**src/rtl/branch_resolve_stage_if.sv**
```systemverilog
// Handshake and payload bundle between the execute adder, the branch resolve stage and writeback/redirect.
interface branch_resolve_stage_if #(
    parameter int XLEN = 32
);
    logic            in_valid;
    logic            in_ready;
    logic [1:0]      in_op;
    logic [2:0]      in_funct3;
    logic            in_n;
    logic            in_z;
    logic            in_c;
    logic            in_v;
    logic [XLEN-1:0] in_pc;
    logic [XLEN-1:0] in_imm;

    logic            out_valid;
    logic            out_ready;
    logic            out_taken;
    logic [XLEN-1:0] out_target;
    logic [XLEN-1:0] out_result;
    logic            out_misalign;

    modport master (
        output in_valid, in_op, in_funct3, in_n, in_z, in_c, in_v, in_pc, in_imm,
        input  in_ready,
        input  out_valid, out_taken, out_target, out_result, out_misalign,
        output out_ready
    );

    modport slave (
        input  in_valid, in_op, in_funct3, in_n, in_z, in_c, in_v, in_pc, in_imm,
        output in_ready,
        output out_valid, out_taken, out_target, out_result, out_misalign,
        input  out_ready
    );
endinterface

```
**src/rtl/branch_resolve_stage.sv**
```systemverilog
// Resolves RISC-V branches and SLT/SLTU from subtract-adder flags, computes pc+imm, and queues results in a 2-entry skid buffer.
// Define BRANCH_RESOLVE_STATS_EN to add the stat_branches / stat_taken counters.
module branch_resolve_stage #(
    parameter int XLEN = 32
) (
    input  logic clk,
    input  logic rst_n,
    branch_resolve_stage_if.slave io_bus
`ifdef BRANCH_RESOLVE_STATS_EN
    ,
    output logic [31:0] stat_branches,
    output logic [31:0] stat_taken
`endif
);

    typedef struct packed {
        logic            is_branch;
        logic            taken;
        logic            misalign;
        logic            result;
        logic [XLEN-1:0] target;
    } entry_t;

    logic            w_eq;
    logic            w_lt;
    logic            w_ltu;
    logic            w_cond;
    logic            w_is_branch;
    logic            w_taken;
    logic            w_result;
    logic [XLEN-1:0] w_target;
    entry_t          w_new;

    logic [1:0]      r_count;
    logic            r_in_ready;
    entry_t          r_ent [2];

    logic            w_push;
    logic            w_pop;
    logic [1:0]      w_count_next;
    logic [1:0]      w_wr_idx;
    logic [1:0]      w_wr_en;

    assign w_eq  = io_bus.in_z;
    assign w_lt  = io_bus.in_n ^ io_bus.in_v;
    assign w_ltu = ~io_bus.in_c;

    always_comb begin
        w_cond = 1'b0;
        case (io_bus.in_funct3)
            3'b000:  w_cond = w_eq;
            3'b001:  w_cond = ~w_eq;
            3'b100:  w_cond = w_lt;
            3'b101:  w_cond = ~w_lt;
            3'b110:  w_cond = w_ltu;
            3'b111:  w_cond = ~w_ltu;
            default: w_cond = 1'b0;
        endcase
    end

    assign w_is_branch = (io_bus.in_op == 2'b01);
    assign w_taken     = w_is_branch & w_cond;
    assign w_target    = io_bus.in_pc + io_bus.in_imm;

    always_comb begin
        w_result = 1'b0;
        case (io_bus.in_op)
            2'b10:   w_result = w_lt;
            2'b11:   w_result = w_ltu;
            default: w_result = 1'b0;
        endcase
    end

    always_comb begin
        w_new           = '0;
        w_new.is_branch = w_is_branch;
        w_new.taken     = w_taken;
        w_new.misalign  = w_taken & (w_target[1:0] != 2'b00);
        w_new.result    = w_result;
        w_new.target    = w_target;
    end

    // in_ready is a register, so out_ready never reaches it combinationally.
    assign w_push       = io_bus.in_valid & r_in_ready;
    assign w_pop        = (r_count != 2'd0) & io_bus.out_ready;
    assign w_count_next = r_count + {1'b0, w_push} - {1'b0, w_pop};
    assign w_wr_idx     = r_count - {1'b0, w_pop};

    genvar gi;
    generate
        for (gi = 0; gi < 2; gi++) begin : g_wr_en
            assign w_wr_en[gi] = w_push & (w_wr_idx == 2'(gi));
        end
    endgenerate

    always_ff @(posedge clk or negedge rst_n) begin
        if (!rst_n) begin
            r_count    <= 2'd0;
            r_in_ready <= 1'b1;
        end else begin
            r_count    <= w_count_next;
            r_in_ready <= (w_count_next != 2'd2);
        end
    end

    // Slot 0 is always the head; a pop shifts slot 1 down unless the new op lands there.
    always_ff @(posedge clk or negedge rst_n) begin
        if (!rst_n) begin
            for (int i = 0; i < 2; i++) begin
                r_ent[i] <= '0;
            end
        end else begin
            if (w_wr_en[0]) begin
                r_ent[0] <= w_new;
            end else if (w_pop) begin
                r_ent[0] <= r_ent[1];
            end
            if (w_wr_en[1]) begin
                r_ent[1] <= w_new;
            end
        end
    end

    assign io_bus.in_ready     = r_in_ready;
    assign io_bus.out_valid    = (r_count != 2'd0);
    assign io_bus.out_taken    = r_ent[0].taken;
    assign io_bus.out_misalign = r_ent[0].misalign;
    assign io_bus.out_target   = r_ent[0].target;
    assign io_bus.out_result   = {{(XLEN-1){1'b0}}, r_ent[0].result};

`ifdef BRANCH_RESOLVE_STATS_EN
    logic [31:0] r_stat_branches;
    logic [31:0] r_stat_taken;

    always_ff @(posedge clk or negedge rst_n) begin
        if (!rst_n) begin
            r_stat_branches <= 32'd0;
            r_stat_taken    <= 32'd0;
        end else if (w_pop && r_ent[0].is_branch) begin
            r_stat_branches <= r_stat_branches + 32'd1;
            if (r_ent[0].taken) begin
                r_stat_taken <= r_stat_taken + 32'd1;
            end
        end
    end

    assign stat_branches = r_stat_branches;
    assign stat_taken    = r_stat_taken;
`else
    logic w_unused_head_is_branch;
    assign w_unused_head_is_branch = r_ent[0].is_branch;
`endif

endmodule

```
**src/flat_wrapper.sv**
```systemverilog
// flat-port wrapper written by rule: the top's interface ports become plain ports
module branch_resolve_stage_flat 
#(
    parameter int XLEN = 32
)
  (clk, rst_n, io_bus_in_valid, io_bus_in_op, io_bus_in_funct3, io_bus_in_n, io_bus_in_z, io_bus_in_c, io_bus_in_v, io_bus_in_pc, io_bus_in_imm, io_bus_in_ready, io_bus_out_valid, io_bus_out_taken, io_bus_out_target, io_bus_out_result, io_bus_out_misalign, io_bus_out_ready);
  branch_resolve_stage_if #(.XLEN(XLEN)) io_bus_i ();
  input  logic clk;
  input  logic rst_n;
  input wire logic [$bits(io_bus_i.in_valid)-1:0] io_bus_in_valid;
  input wire logic [$bits(io_bus_i.in_op)-1:0] io_bus_in_op;
  input wire logic [$bits(io_bus_i.in_funct3)-1:0] io_bus_in_funct3;
  input wire logic [$bits(io_bus_i.in_n)-1:0] io_bus_in_n;
  input wire logic [$bits(io_bus_i.in_z)-1:0] io_bus_in_z;
  input wire logic [$bits(io_bus_i.in_c)-1:0] io_bus_in_c;
  input wire logic [$bits(io_bus_i.in_v)-1:0] io_bus_in_v;
  input wire logic [$bits(io_bus_i.in_pc)-1:0] io_bus_in_pc;
  input wire logic [$bits(io_bus_i.in_imm)-1:0] io_bus_in_imm;
  output wire logic [$bits(io_bus_i.in_ready)-1:0] io_bus_in_ready;
  output wire logic [$bits(io_bus_i.out_valid)-1:0] io_bus_out_valid;
  output wire logic [$bits(io_bus_i.out_taken)-1:0] io_bus_out_taken;
  output wire logic [$bits(io_bus_i.out_target)-1:0] io_bus_out_target;
  output wire logic [$bits(io_bus_i.out_result)-1:0] io_bus_out_result;
  output wire logic [$bits(io_bus_i.out_misalign)-1:0] io_bus_out_misalign;
  input wire logic [$bits(io_bus_i.out_ready)-1:0] io_bus_out_ready;
  assign io_bus_i.in_valid = io_bus_in_valid;
  assign io_bus_i.in_op = io_bus_in_op;
  assign io_bus_i.in_funct3 = io_bus_in_funct3;
  assign io_bus_i.in_n = io_bus_in_n;
  assign io_bus_i.in_z = io_bus_in_z;
  assign io_bus_i.in_c = io_bus_in_c;
  assign io_bus_i.in_v = io_bus_in_v;
  assign io_bus_i.in_pc = io_bus_in_pc;
  assign io_bus_i.in_imm = io_bus_in_imm;
  assign io_bus_in_ready = io_bus_i.in_ready;
  assign io_bus_out_valid = io_bus_i.out_valid;
  assign io_bus_out_taken = io_bus_i.out_taken;
  assign io_bus_out_target = io_bus_i.out_target;
  assign io_bus_out_result = io_bus_i.out_result;
  assign io_bus_out_misalign = io_bus_i.out_misalign;
  assign io_bus_i.out_ready = io_bus_out_ready;
  branch_resolve_stage #(.XLEN(XLEN)) u_core (.clk(clk), .rst_n(rst_n), .io_bus(io_bus_i));
endmodule
```
**config.mk**
```make
export PLATFORM = ihp-sg13g2
export DESIGN_NAME = branch_resolve_stage_flat
export DESIGN_NICKNAME = d
export VERILOG_FILES = /design/src/rtl/branch_resolve_stage_if.sv /design/src/rtl/branch_resolve_stage.sv /design/src/flat_wrapper.sv
export SDC_FILE = /design/constraint.sdc
export NUM_CORES = 1
export LEC_CHECK = 0
export CORE_ASPECT_RATIO = 0.9
export CORE_MARGIN = 18
export CORE_UTILIZATION = 40
export DETAILED_ROUTE_END_ITERATION = 6
export DONT_BUFFER_PORTS = 1
export GPL_ROUTABILITY_DRIVEN = 1
export PLACE_DENSITY = 0.57
export SYNTH_ARGS = -nofsm -noshare
export SYNTH_HDL_FRONTEND = slang
export SYNTH_SLANG_ARGS = --single-unit
```
**constraint.sdc**
```tcl
create_clock -name clk -period 2.2 [get_ports clk]
set_input_delay 0.22 -clock clk [delete_from_list [all_inputs] [get_ports clk]]
set_output_delay 0.22 -clock clk [all_outputs]
set_load 0.005 [all_outputs]
```
# Word-level counts from Yosys, hierarchy flattened

Index checks and enable logic that the tools add are counted.

Register bits: 73
Bits in latches: 0
RAM bits: 0
ROM bits: 0
Input bits: 77
Logic and storage cells: 43
Memories kept: 0

Add/sub/neg operators: 4
Multiply operators: 0
Divide/modulo/power cells: 0
Magnitude comparators: 0
Equal/unequal tests: 10
Shifts and indexed selects: 0
Muxes and demuxes: 4
Bitwise logic cells: 10
Reductions and logical operators: 5

Operators with widths:

| cell                                                             | number |
|---|---|
| 35-bit two-way mux                                               | 2 |
| 32-bit adder                                                     | 1 |
| 3-bit == test (second input constant)                            | 4 |
| 1-bit AND                                                        | 6 |
| 1-bit one-hot mux with 6 select lines                            | 1 |
| 2-bit nonzero test                                               | 3 |
| 2-bit by 1-bit == test with 1-bit output (second input constant) | 2 |
| 2-bit == test (second input constant)                            | 2 |
| 2-bit by 1-bit subtractor with 2-bit output                      | 2 |
| 3-bit by 1-bit == test with 1-bit output (second input constant) | 1 |
| 3-bit zero test                                                  | 1 |
| 1-bit inverter                                                   | 3 |
| 2-bit by 1-bit adder with 2-bit output                           | 1 |
| 2-bit zero test                                                  | 1 |
| 2-bit != test (second input constant)                            | 1 |
| 1-bit one-hot mux with 2 select lines                            | 1 |
| 1-bit XOR                                                        | 1 |

# Longest topological paths before layout

Gate-level depths: netlist of run 1.

Depth in word-level cells: 6
Gate-level depth with buffers: 12
Mapped depth without buffers: 10

# Worst setup path after synthesis of run 1

No wires, ideal clock.

Path kind: in2reg
Start point: input port io_bus_in_imm[11]
End point: register u_core.r_ent, in the netlist u_core.io_bus.out_target[26]
Arrival time: 1.630 ns
Required time: 2.061 ns
Slack: 0.431 ns
Cell stages on the path: 12
Path buffers: 2
Cell sequence: buf_2 xnor2_1 nor4_1 nand4_1 a221oi_1 or3_1 buf_4 o21ai_1 a22oi_1 nand2b_1 nand3_1 nor4_1

Longest elaborated chain between the ends: 2

RTL lines:

| what               | line                        | RTL |
|---|---|---|
| from (decl)        | flat_wrapper.sv:18          | `input wire logic [$bits(io_bus_i.in_imm)-1:0] io_bus_in_imm;` |
| 32-bit adder       | branch_resolve_stage.sv:63  | `assign w_target = io_bus.in_pc + io_bus.in_imm;` |
| 35-bit two-way mux | branch_resolve_stage.sv:113 | `if (w_wr_en[0]) begin` |
| to (decl)          | branch_resolve_stage.sv:36  | `entry_t r_ent [2];` |

Every way passes these cells.
A chain may end at the register's enable or synchronous reset.

# Final worst setup path of run 1

Start point: input port io_bus_in_pc[3]
End point: register u_core.r_ent, in the netlist u_core.io_bus.out_target[22]

Longest elaborated chain between the ends: 2

RTL lines:

| what               | line                        | RTL |
|---|---|---|
| from (decl)        | flat_wrapper.sv:17          | `input wire logic [$bits(io_bus_i.in_pc)-1:0] io_bus_in_pc;` |
| 32-bit adder       | branch_resolve_stage.sv:63  |  |
| 35-bit two-way mux | branch_resolve_stage.sv:113 |  |

Every way passes these cells.

==> summary.md, run 1 <==
| Metric | Value |
|---|---|
| Run status | `complete, but fails checks` |
| Violated checks | `max-fanout violations` |
| Utilization after layout | `0.426` |
| GR peak layer | `Metal2` |
| GR Util Metal3 | `0.123` |
| Root Buffer | `buf_8` |
| Pint | `4.49 mW` |
| Crit end category | `register` |
| Final WS setup | `0.236 ns` |
| WP data required | `2.37 ns` |
| CP max-delay cell | `nor3_1` |
| Max_slew headroom | `0.826` |
| WL/cell | `29.2 um` |
| Row Count | `39` |
| Number of remaining DRC errors | `0` |
| WS Path Type | `input pin to register` |
| CP max stage delay | `0.39 ns` |
| Cell taking the most area after synthesis | `dfrbpq_1` |
| DP Worst Slack | `-0.0443 ns` |
| RSZ-0062 raised after global routing | `no` |
| Ranking of synthesized cells by area | `dfrbpq_1, buf_1, mux2_1` |
| Setup Viol. Count Final | `0` |
| CTS tree | `built` |
| Yosys cell types | `34` |
| Chip width | `202 um` |
| Hold crit path type | `input pin to async pin` |
| Antenna Cells | `0` |
| Synthesized flop and latch total | `73` |
| Final Hold Fails | `0` |
| Share of the yosys chip area belonging to registers | `0.359` |
| Max-Cap Viols | `0` |
| Layout net count | `786` |
| Commonest non-fill, non-tap cell in the layout | `dfrbpq_1` |
| Initial core utilization | `0.407` |
| Critical path arrival | `2.13 ns` |
| Vias per cell | `6.65` |
| Netlist Area Pre-Place | `9970 um2` |
| Metal4 Track Usage GR | `0` |
| Peak VDD IR | `4.12 mV` |
| Cell Chain, Critical Path | `a21o_1, a221oi_1, a221oi_1, nor3_1, a21o_1, a22oi_1, nor2_1, xnor2_1, a21oi_1` |
| Final slew viol count | `0` |
| Worst-path fanout max | `6` |
| Worst-path clk slew | `0.03 ns` |
| Worst setup SP type | `input pin` |
| Pwr Density | `576 nW/um2` |
| Gate power share | `0.244` |
| GP Congestion | `0.543` |
| Worst Path Buf+Inv | `0` |
| Pins over their fanout limit | `1` |
| Post-CTS Hold Fix Bufs | `0` |
| Longest Clk Path Bufs | `2` |
| Global-route wire length before repair | `31.7 mm` |
| Area grow syn2layout | `4.59%` |
| H-tree depth | `4` |
| Max Fclk | `509 MHz` |
| Slew at the pin closest to its max-slew limit | `0.435 ns` |
| Sum Neg Setup Slack | `0 ns` |
| Die area | `37600 um2` |
| Fin crit period | `1.96 ns` |
| Tap cells | `0` |
| Metal2 Resource Use GR | `0.179` |
| GR Util All Layers | `0.0738` |
| Clock Latency Late Sink | `0.30 ns` |
| Fraction of layout cells with a size suffix above 1 | `0.0378` |
| Via count | `4746` |
| Core region area | `24500 um2` |
| Final ANT Viol Nets | `0` |
| Syn Inst Count | `732` |
| Global route total overflow | `0` |
| Die height | `186 um` |
| Avg Cell Area, Syn | `13.6 um2` |
| Largest net degree at the start of global routing | `74` |
| Initial antenna violation count | `0` |
| Sink Count | `73` |
| Vias in the first global route | `4741` |
| Top-area cell type share of the netlist area | `0.359` |
| Post-CTS Repair Setup Buffers | `0` |
| IO Pins | `145` |
| DRT iter0 DRCs | `219` |
| Net load switching power | `1.51 mW` |
| Switching portion of total power | `0.252` |
| Routed WL | `20.9 mm` |
| Sequential Power Share | `0.496` |
| CTS buffer count | `17` |
| Pleak | `935 nW` |
| DP HPWL | `16.7 mm` |
| Final period util | `0.893` |
| Main synth FF type | `dfrbpq_1` |
| PortBufs | `0` |
| Ys Warns | `1` |
| Power share of the clock group | `0.260` |
| DR pass1 iterations | `4` |
| CTS-repair resized insts | `0` |
| Post-route clock skew | `0.00493 ns` |
| Most frequent cells in the layout | `dfrbpq_1, o21ai_1, nand2_1` |
| Worst path top cell family by delay | `compound AO/OA/AOI/OAI gates` |
synthesized netlist by cell type (10+ instances only):
cell and n:
buf_1 101, dfrbpq_1 73, o21ai_1 71, nand2_1 70, a21oi_1 68, nor2_1 66
xnor2_1 45, mux2_1 38, nand3_1 35, inv_1 23, nor3_1 19, xor2_1 19
and2_1 13, or2_1 10
path summary, 6_finish.rpt:
check,startpoint,endpoint,slack [ns],depth (start not counted)
max,io_bus_in_pc[3],u_core.io_bus.out_target[22],0.24,9
min,rst_n,u_core.io_bus.out_target[27],0.02,0
max reg2reg,u_core.io_bus.in_ready,u_core.io_bus.out_target[25],0.74,9
min reg2reg,u_core.r_ent[32],u_core.r_ent[32],0.28,2
max in group asynchronous,rst_n,u_core.r_count[1],2.09,0
min in group clk,io_bus_in_op[1],u_core.r_ent[32],0.05,2
state kept, by name, indices dropped and copies added (netlist names):
| name | count |
|---|---|
| u_core.io_bus.out_misalign | 1 |
| u_core.io_bus.out_target | 32 |
| u_core.io_bus.out_result | 1 |
| u_core.io_bus.in_ready | 1 |
| u_core.io_bus.out_taken | 1 |
| u_core.r_ent | 35 |
| u_core.r_count | 2 |
stage by stage:
stage | area (um2) | hold slack, ns | total power [mW] | cells
final | 10400 | 0.0244 | 6.00 | 714
after global routing | 10400 | 0.0242 | 6.35 | 714
after CTS | 10400 | 0.0266 | 6.08 | 714
after detailed placement | 9640 | 0.275 | 4.49 | 690
after global placement | 9640 | 0.271 | 4.45 | 690
after floorplan | 10200 | 0.262 | 4.18 | 762
worst register-to-register path: stages (launching register included):
cell	delay, ns
dfrbpq_1	0.16
inv_1	0.05
nand2_1	0.16
nor2_1	0.11
and2_1	0.22
buf_2	0.18
buf_1	0.15
buf_1	0.17
nor2_1	0.07
a21oi_1	0.07
cell families (layout without fill, tap and decap cells):
| kind of cell | Yosys count | after routing | synth area share |
|---|---|---|---|
| buffers and inverters | 131 | 83 | 0.0945 |
| other | 1 | 31 | 0.000728 |
| AND/OR/NAND/NOR | 259 | 259 | 0.223 |
| flip-flops | 73 | 73 | 0.359 |
| AO/OA/AOI/OAI | 166 | 166 | 0.161 |
| multiplexers | 38 | 38 | 0.0692 |
| XOR/XNOR | 64 | 64 | 0.0932 |
area by class of cell:
| class | count | area, um2 |
|---|---|---|
| fillers | 1495 | 14100 |
| multi-input cells | 527 | 5440 |
| flip-flops and latches | 73 | 3580 |
| clock buffers | 17 | 749 |
| repair buffers | 36 | 269 |
| tie cells | 31 | 225 |
| inverters | 23 | 125 |
| clock inverters | 7 | 38.1 |
metal layers:
layer   up-vias  wire [um]
Metal1     2424          -
Metal2     2224      10600
Metal3       98       9780
Metal4        0        505
Metal5        -          0
power groups by stage:
stage	clock [mW]	sequential, mW	combinational [mW]
after floorplan	0	2.83	1.35
after global placement	0	3.01	1.43
after detailed placement	0	3.03	1.46
after CTS	1.59	3.01	1.47
after global routing	1.64	3.05	1.66
final	1.56	2.97	1.47
Note: power is estimated with default switching activity, not from simulation.
==> inputs of run 2 (changes only) <==
--- a/config.mk
+++ b/config.mk
@@ -11,6 +11,7 @@
 export DETAILED_ROUTE_END_ITERATION = 6
 export DONT_BUFFER_PORTS = 1
 export GPL_ROUTABILITY_DRIVEN = 1
+export MAX_ROUTING_LAYER = Metal4
 export PLACE_DENSITY = 0.57
 export SYNTH_ARGS = -nofsm -noshare
 export SYNTH_HDL_FRONTEND = slang
==> summary.md, run 2 (synthesized netlist as in run 1, its figures left out) <==
| Metric | Value |
|---|---|
| Run status | `complete, but fails checks (unchanged)` |
| Violated checks | `max-fanout violations (unchanged)` |
| PortBufs | `0 (unchanged)` |
| Root Buffer | `buf_8 (unchanged)` |
| Final slew viol count | `0 (unchanged)` |
| Peak VDD IR | `4.13 mV (was 4.12 mV)` |
| CP max stage delay | `0.38 ns (was 0.39 ns)` |
| Sequential Power Share | `0.496 (about the same)` |
| Global route total overflow | `0 (unchanged)` |
| CTS-repair resized insts | `0 (unchanged)` |
| Cell Chain, Critical Path | `a21o_1, a221oi_1, a221oi_1, nor3_1, a21o_1, a22oi_1, nor2_1, xnor2_1, a21oi_1 (unchanged)` |
| Final ANT Viol Nets | `0 (unchanged)` |
| R2R cell count | `7 (was 9)` |
| Max_slew headroom | `0.820 (was 0.826)` |
| DRT iter0 DRCs | `183 (was 219)` |
| Via count | `4725 (was 4746)` |
| Post-route clock skew | `0.00240 ns (was 0.00493 ns)` |
| Max-Cap Viols | `0 (unchanged)` |
| Area grow syn2layout | `4.59% (unchanged)` |
| WP data required | `2.37 ns (about the same)` |
| H-tree depth | `4 (unchanged)` |
| CTS tree | `built (unchanged)` |
| Die height | `186 um (unchanged)` |
| CP max-delay cell | `nor3_1 (unchanged)` |
| Net load switching power | `1.51 mW (about the same)` |
| RSZ-0062 raised after global routing | `no (unchanged)` |
| DP Worst Slack | `-0.0443 ns (unchanged)` |
| Post-CTS Repair Setup Buffers | `0 (unchanged)` |
| Final WS setup | `0.245 ns (was 0.236 ns)` |
| Max Fclk | `511 MHz (was 509 MHz)` |
| Die area | `37600 um2 (unchanged)` |
| Fraction of layout cells with a size suffix above 1 | `0.0378 (unchanged)` |
| Critical path arrival | `2.12 ns (was 2.13 ns)` |
| Initial antenna violation count | `0 (unchanged)` |
| Critical Path Source | `io_bus_in_pc[3] (unchanged)` |
| Setup Viol. Count Final | `0 (unchanged)` |
| Sum Neg Setup Slack | `0 ns (unchanged)` |
| Vias in the first global route | `4771 (was 4741)` |
| Reg2reg end | `u_core.io_bus.out_target[1] (was u_core.io_bus.out_target[25])` |
| Slew at the pin closest to its max-slew limit | `0.450 ns (was 0.435 ns)` |
| Largest register by flop count | `u_core.r_ent (unchanged)` |
| Reg area | `3580 um2 (unchanged)` |
| Largest net degree at the start of global routing | `74 (unchanged)` |
| Core region area | `24500 um2 (unchanged)` |
| FILL cells | `1495 (unchanged)` |
| Worst-path clk slew | `0.03 ns (about the same)` |
| Sink Count | `73 (unchanged)` |
| Worst setup SP type | `input pin (unchanged)` |
| Hold crit path type | `input pin to async pin (unchanged)` |
| Clock Latency Late Sink | `0.30 ns (about the same)` |
| Crit end category | `register (unchanged)` |
| Pint | `4.49 mW (about the same)` |
| Final period util | `0.889 (was 0.893)` |
| Tap cells | `0 (unchanged)` |
| Power share of the clock group | `0.260 (about the same)` |
| IO Pins | `145 (unchanged)` |
| Number of remaining DRC errors | `0 (unchanged)` |
| Antenna Cells | `0 (unchanged)` |
| Post-CTS Hold Fix Bufs | `0 (unchanged)` |
| Row Count | `39 (unchanged)` |
| Fin crit period | `1.96 ns (about the same)` |
| GP Congestion | `0.677 (was 0.543)` |
| Most frequent cells in the layout | `dfrbpq_1, o21ai_1, nand2_1 (unchanged)` |
| WS Path Type | `input pin to register (unchanged)` |
| Largest register FFs | `35 (unchanged)` |
| Pwr Density | `576 nW/um2 (about the same)` |
| Worst reg2reg startpoint | `u_core.r_count[1] (was u_core.io_bus.in_ready)` |
| Global-route wire length before repair | `31.7 mm (about the same)` |
| CTS buffer count | `17 (unchanged)` |
| Final Hold Fails | `0 (unchanged)` |
| Vias per cell | `6.62 (was 6.65)` |
| Worst R2R Setup Slack | `0.74 ns (about the same)` |
| Initial core utilization | `0.407 (unchanged)` |
| Pins over their fanout limit | `1 (unchanged)` |
| Worst path top cell family by delay | `compound AO/OA/AOI/OAI gates (unchanged)` |
| Routed wl Metal3 | `9.78 mm (about the same)` |
| Switching portion of total power | `0.252 (about the same)` |
| Metal2 WL | `10.6 mm (about the same)` |
| Area of the multi-input gates | `5440 um2 (unchanged)` |
| Worst-path fanout max | `6 (unchanged)` |
| Pleak | `935 nW (unchanged)` |
| Commonest non-fill, non-tap cell in the layout | `dfrbpq_1 (unchanged)` |
| GR Util All Layers | `0.103 (was 0.0738)` |
| Chip width | `202 um (unchanged)` |
| Worst Path Buf+Inv | `0 (unchanged)` |
| DP HPWL | `16.7 mm (unchanged)` |
| WL Metal4 | `441 um (was 505 um)` |
| DR pass1 iterations | `4 (unchanged)` |
| Layout net count | `786 (unchanged)` |
| Longest Clk Path Bufs | `2 (unchanged)` |
| Routed WL | `20.9 mm (about the same)` |
| WL/cell | `29.2 um (about the same)` |
| Gate power share | `0.244 (about the same)` |
-- run 2: cell type report --
cell class | count | area share
clock buffer | 17 | 0.0719
clock inverter | 7 | 0.00366
timing repair buffer | 36 | 0.0258
multi-input combinational | 527 | 0.522
tie | 31 | 0.0216
inverter | 23 | 0.0120
sequential | 73 | 0.343
-- run 2: metal layers --
| metal | vias up | GRT usage | part of all wire |
|---|---|---|---|
| Metal2 | 2206 | 0.179 | 0.51 |
| Metal1 | 2425 | - | - |
| Metal4 | 0 | 0 | 0.021 |
| Metal5 | - | - | 0 |
| Metal3 | 94 | 0.123 | 0.47 |
-- run 2: worst max path at each step --
stage,endpoint,slack [ns],cells past startpoint
after floorplan,u_core.io_bus.out_target[26],0.43,12
after global placement,u_core.io_bus.out_target[22],-0.02,9
after detailed placement,u_core.io_bus.out_target[22],-0.04,9
after CTS,u_core.io_bus.out_target[22],0.27,9
after global routing,u_core.io_bus.out_target[22],0.10,9
final,u_core.io_bus.out_target[22],0.24,9
-- run 2: power groups by stage --
stage	Combinational (mW)	Sequential [mW]	Clock (mW)
6_report	1.47	2.98	1.56
5_1_grt	1.66	3.05	1.64
4_1_cts	1.47	3.01	1.59
3_5_place_dp	1.46	3.03	0
3_3_place_gp	1.43	3.01	0
2_1_floorplan	1.35	2.83	0
-- run 2: through the flow --
step                      total power, mW  hold slack [ns]  std cells  cell area (um2)   util
after floorplan                      4.18            0.262        762            10200      -
after global placement               4.45            0.271        690             9640  0.394
after detailed placement             4.49            0.275        690             9640  0.394
after CTS                            6.08           0.0266        714            10400  0.426
after global routing                 6.35           0.0269        714            10400  0.426
final                                6.00           0.0237        714            10400  0.426
==> inputs of run 3 (changes only) <==
--- a/config.mk
+++ b/config.mk
@@ -7,12 +7,13 @@
 export LEC_CHECK = 0
 export CORE_ASPECT_RATIO = 0.9
 export CORE_MARGIN = 18
-export CORE_UTILIZATION = 40
+export CORE_UTILIZATION = 64
 export DETAILED_ROUTE_END_ITERATION = 6
 export DONT_BUFFER_PORTS = 1
 export GPL_ROUTABILITY_DRIVEN = 1
 export MAX_ROUTING_LAYER = Metal4
-export PLACE_DENSITY = 0.57
+export PLACE_DENSITY = 0.84
+export SLEW_MARGIN = 20
 export SYNTH_ARGS = -nofsm -noshare
 export SYNTH_HDL_FRONTEND = slang
 export SYNTH_SLANG_ARGS = --single-unit
==> summary.md, run 3 (synthesized netlist as in run 1, its figures left out) <==
| Metric | Value |
|---|---|
| Run status | `complete, but fails checks (unchanged)` |
| Violated checks | `max-fanout violations (unchanged)` |
| Vias per cell | `6.70 (was 6.62)` |
| Clock Latency Late Sink | `0.33 ns (was 0.30 ns)` |
| Post-DP Area | `9610 um2 (was 9640 um2)` |
| Pleak | `384 nW (was 935 nW)` |
| WL/cell | `27.2 um (was 29.2 um)` |
| Chip width | `168 um (was 202 um)` |
| Max-Cap Viols | `0 (unchanged)` |
| Final period util | `0.829 (was 0.889)` |
| Critical path arrival | `2.03 ns (was 2.12 ns)` |
| Most frequent cells in the layout | `dfrbpq_1, o21ai_1, nand2_1 (unchanged)` |
| DP HPWL | `15.4 mm (was 16.7 mm)` |
| Via count | `4786 (was 4725)` |
| Max Fclk | `548 MHz (was 511 MHz)` |
| Switching portion of total power | `0.264 (was 0.252)` |
| Largest register by flop count | `u_core.r_ent (unchanged)` |
| DR pass1 iterations | `4 (unchanged)` |
| Sink Count | `73 (unchanged)` |
| IO Pins | `145 (unchanged)` |
| Pwr Density | `532 nW/um2 (was 576 nW/um2)` |
| Final slew viol count | `0 (unchanged)` |
| Worst-path fanout max | `6 (unchanged)` |
| Global route total overflow | `0 (unchanged)` |
| Longest Clk Path Bufs | `2 (unchanged)` |
| Largest net degree at the start of global routing | `74 (unchanged)` |
| Antenna Cells | `0 (unchanged)` |
| Fin crit period | `1.82 ns (was 1.96 ns)` |
| WS Path Type | `input pin to register (unchanged)` |
| WP data required | `2.40 ns (was 2.37 ns)` |
| DRT iter0 DRCs | `368 (was 183)` |
| Crit end category | `register (unchanged)` |
| Largest register FFs | `35 (unchanged)` |
| Area grow syn2layout | `1.11% (was 4.59%)` |
| Vias in the first global route | `4752 (was 4771)` |
| Root Buffer | `buf_4 (was buf_8)` |
| Global-route wire length before repair | `30.9 mm (was 31.7 mm)` |
| Net load switching power | `1.42 mW (was 1.51 mW)` |
| PortBufs | `0 (unchanged)` |
| Die area | `25900 um2 (was 37600 um2)` |
| Die height | `154 um (was 186 um)` |
| DP Worst Slack | `0.0911 ns (was -0.0443 ns)` |
| Power share of the clock group | `0.171 (was 0.260)` |
| GR Util All Layers | `0.142 (was 0.103)` |
| Sequential Power Share | `0.554 (was 0.496)` |
| Final Hold Fails | `0 (unchanged)` |
| Slew at the pin closest to its max-slew limit | `0.370 ns (was 0.450 ns)` |
| Tap cells | `0 (unchanged)` |
| Final ANT Viol Nets | `0 (unchanged)` |
| GP Congestion | `0.692 (was 0.677)` |
| Worst-path clk slew | `0.03 ns (about the same)` |
| Pint | `3.94 mW (was 4.49 mW)` |
| Core region area | `15400 um2 (was 24500 um2)` |
| H-tree depth | `4 (unchanged)` |
| Post-route cell area | `10100 um2 (was 10400 um2)` |
| CTS buffer count | `17 (unchanged)` |
| Initial core utilization | `0.649 (was 0.407)` |
| Hold crit path type | `input pin to async pin (unchanged)` |
| CTS tree | `built (unchanged)` |
| Post-CTS Repair Setup Buffers | `0 (unchanged)` |
| Initial antenna violation count | `0 (unchanged)` |
| Row Count | `31 (was 39)` |
| Layout net count | `786 (unchanged)` |
| Number of remaining DRC errors | `0 (unchanged)` |
| Setup Viol. Count Final | `0 (unchanged)` |
| Final WS setup | `0.376 ns (was 0.245 ns)` |
| Fraction of layout cells with a size suffix above 1 | `0.0322 (was 0.0378)` |
| Gate power share | `0.275 (was 0.244)` |
| Worst setup SP type | `input pin (unchanged)` |
| Sum Neg Setup Slack | `0 ns (unchanged)` |
| RSZ-0062 raised after global routing | `no (unchanged)` |
| Routed WL | `19.4 mm (was 20.9 mm)` |
| Post-route clock skew | `0.00459 ns (was 0.00240 ns)` |
| Pins over their fanout limit | `1 (unchanged)` |
| Max_slew headroom | `0.853 (was 0.820)` |
| Commonest non-fill, non-tap cell in the layout | `dfrbpq_1 (unchanged)` |
| Peak VDD IR | `5.85 mV (was 4.13 mV)` |
run 3: cell types whose count changed in the layout (fill, tap and decap cells not counted):
cell           previous run  this run
buf_1                    32        34
buf_4                     0         1
buf_2                     4         0
buf_8                     1        16
buf_16                   16         0
dlygate4sd3_1             0         2
run 3: path summary, 6_finish.rpt:
path | startpoint | endpoint | slack, ns | cells past startpoint
max | io_bus_in_pc[1] | u_core.r_ent[30] | 0.38 | 10
min | rst_n | u_core.r_ent[30] | 0.0009 | 0
max reg2reg | u_core.io_bus.in_ready | u_core.io_bus.out_target[17] | 0.67 | 9
min reg2reg | u_core.r_ent[10] | u_core.r_ent[10] | 0.29 | 2
max in group asynchronous | rst_n | u_core.io_bus.out_target[31] | 1.64 | 1
min in group clk | io_bus_in_op[1] | u_core.io_bus.out_result[0] | 0.02 | 2
run 3: worst max-delay path, stage by stage:
cell and delay [ns]:
a22oi_1 0.07, o21ai_1 0.19, nand4_1 0.28, a221oi_1 0.29
or3_1 0.22, a221oi_1 0.17, a21oi_1 0.19, or3_2 0.16
nand4_1 0.15, nand3_1 0.08
run 3: layout make-up:
type                            instances  area [um2]
Clock buffer                           17         392
Clock inverter                          7        38.1
Fill cell                             774        5280
Inverter                               23         125
Multi-Input combinational cell        527        5440
Sequential cell                        73        3580
Tie cell                               31         225
Timing Repair Buffer                   36         279
run 3: power groups by stage:
stage	clock, mW	sequential, mW	combinational [mW]
3_3_place_gp	0	2.99	1.38
5_1_grt	0.988	3.03	1.66
2_1_floorplan	0	2.83	1.35
4_1_cts	0.931	2.99	1.46
3_5_place_dp	0	3.01	1.44
6_report	0.919	2.97	1.47
run 3: layer usage:
metal / track usage / vias to the layer above / wire length [um]
Metal1: - / 2417 / -
Metal2: 0.275 / 2193 / 10200
Metal3: 0.148 / 176 / 8320
Metal4: 0.00179 / 0 / 887
Metal5: - / - / 0
run 3: stage by stage:
step	hold WS, ns	power [mW]	std cells	utilization
floorplan	0.262	4.18	762	-
CTS	0.00592	5.38	712	0.654
finish	0.000929	5.36	714	0.656
global route	0.00774	5.68	714	0.656
global placement	0.271	4.37	688	0.626
detailed placement	0.276	4.45	688	0.626
run 3: what timing repair did:
action	in CTS	in global routing
resized for setup	0	0
hold buffers	0	2
setup endpoints to repair	0	0
hold endpoints to repair	0	3
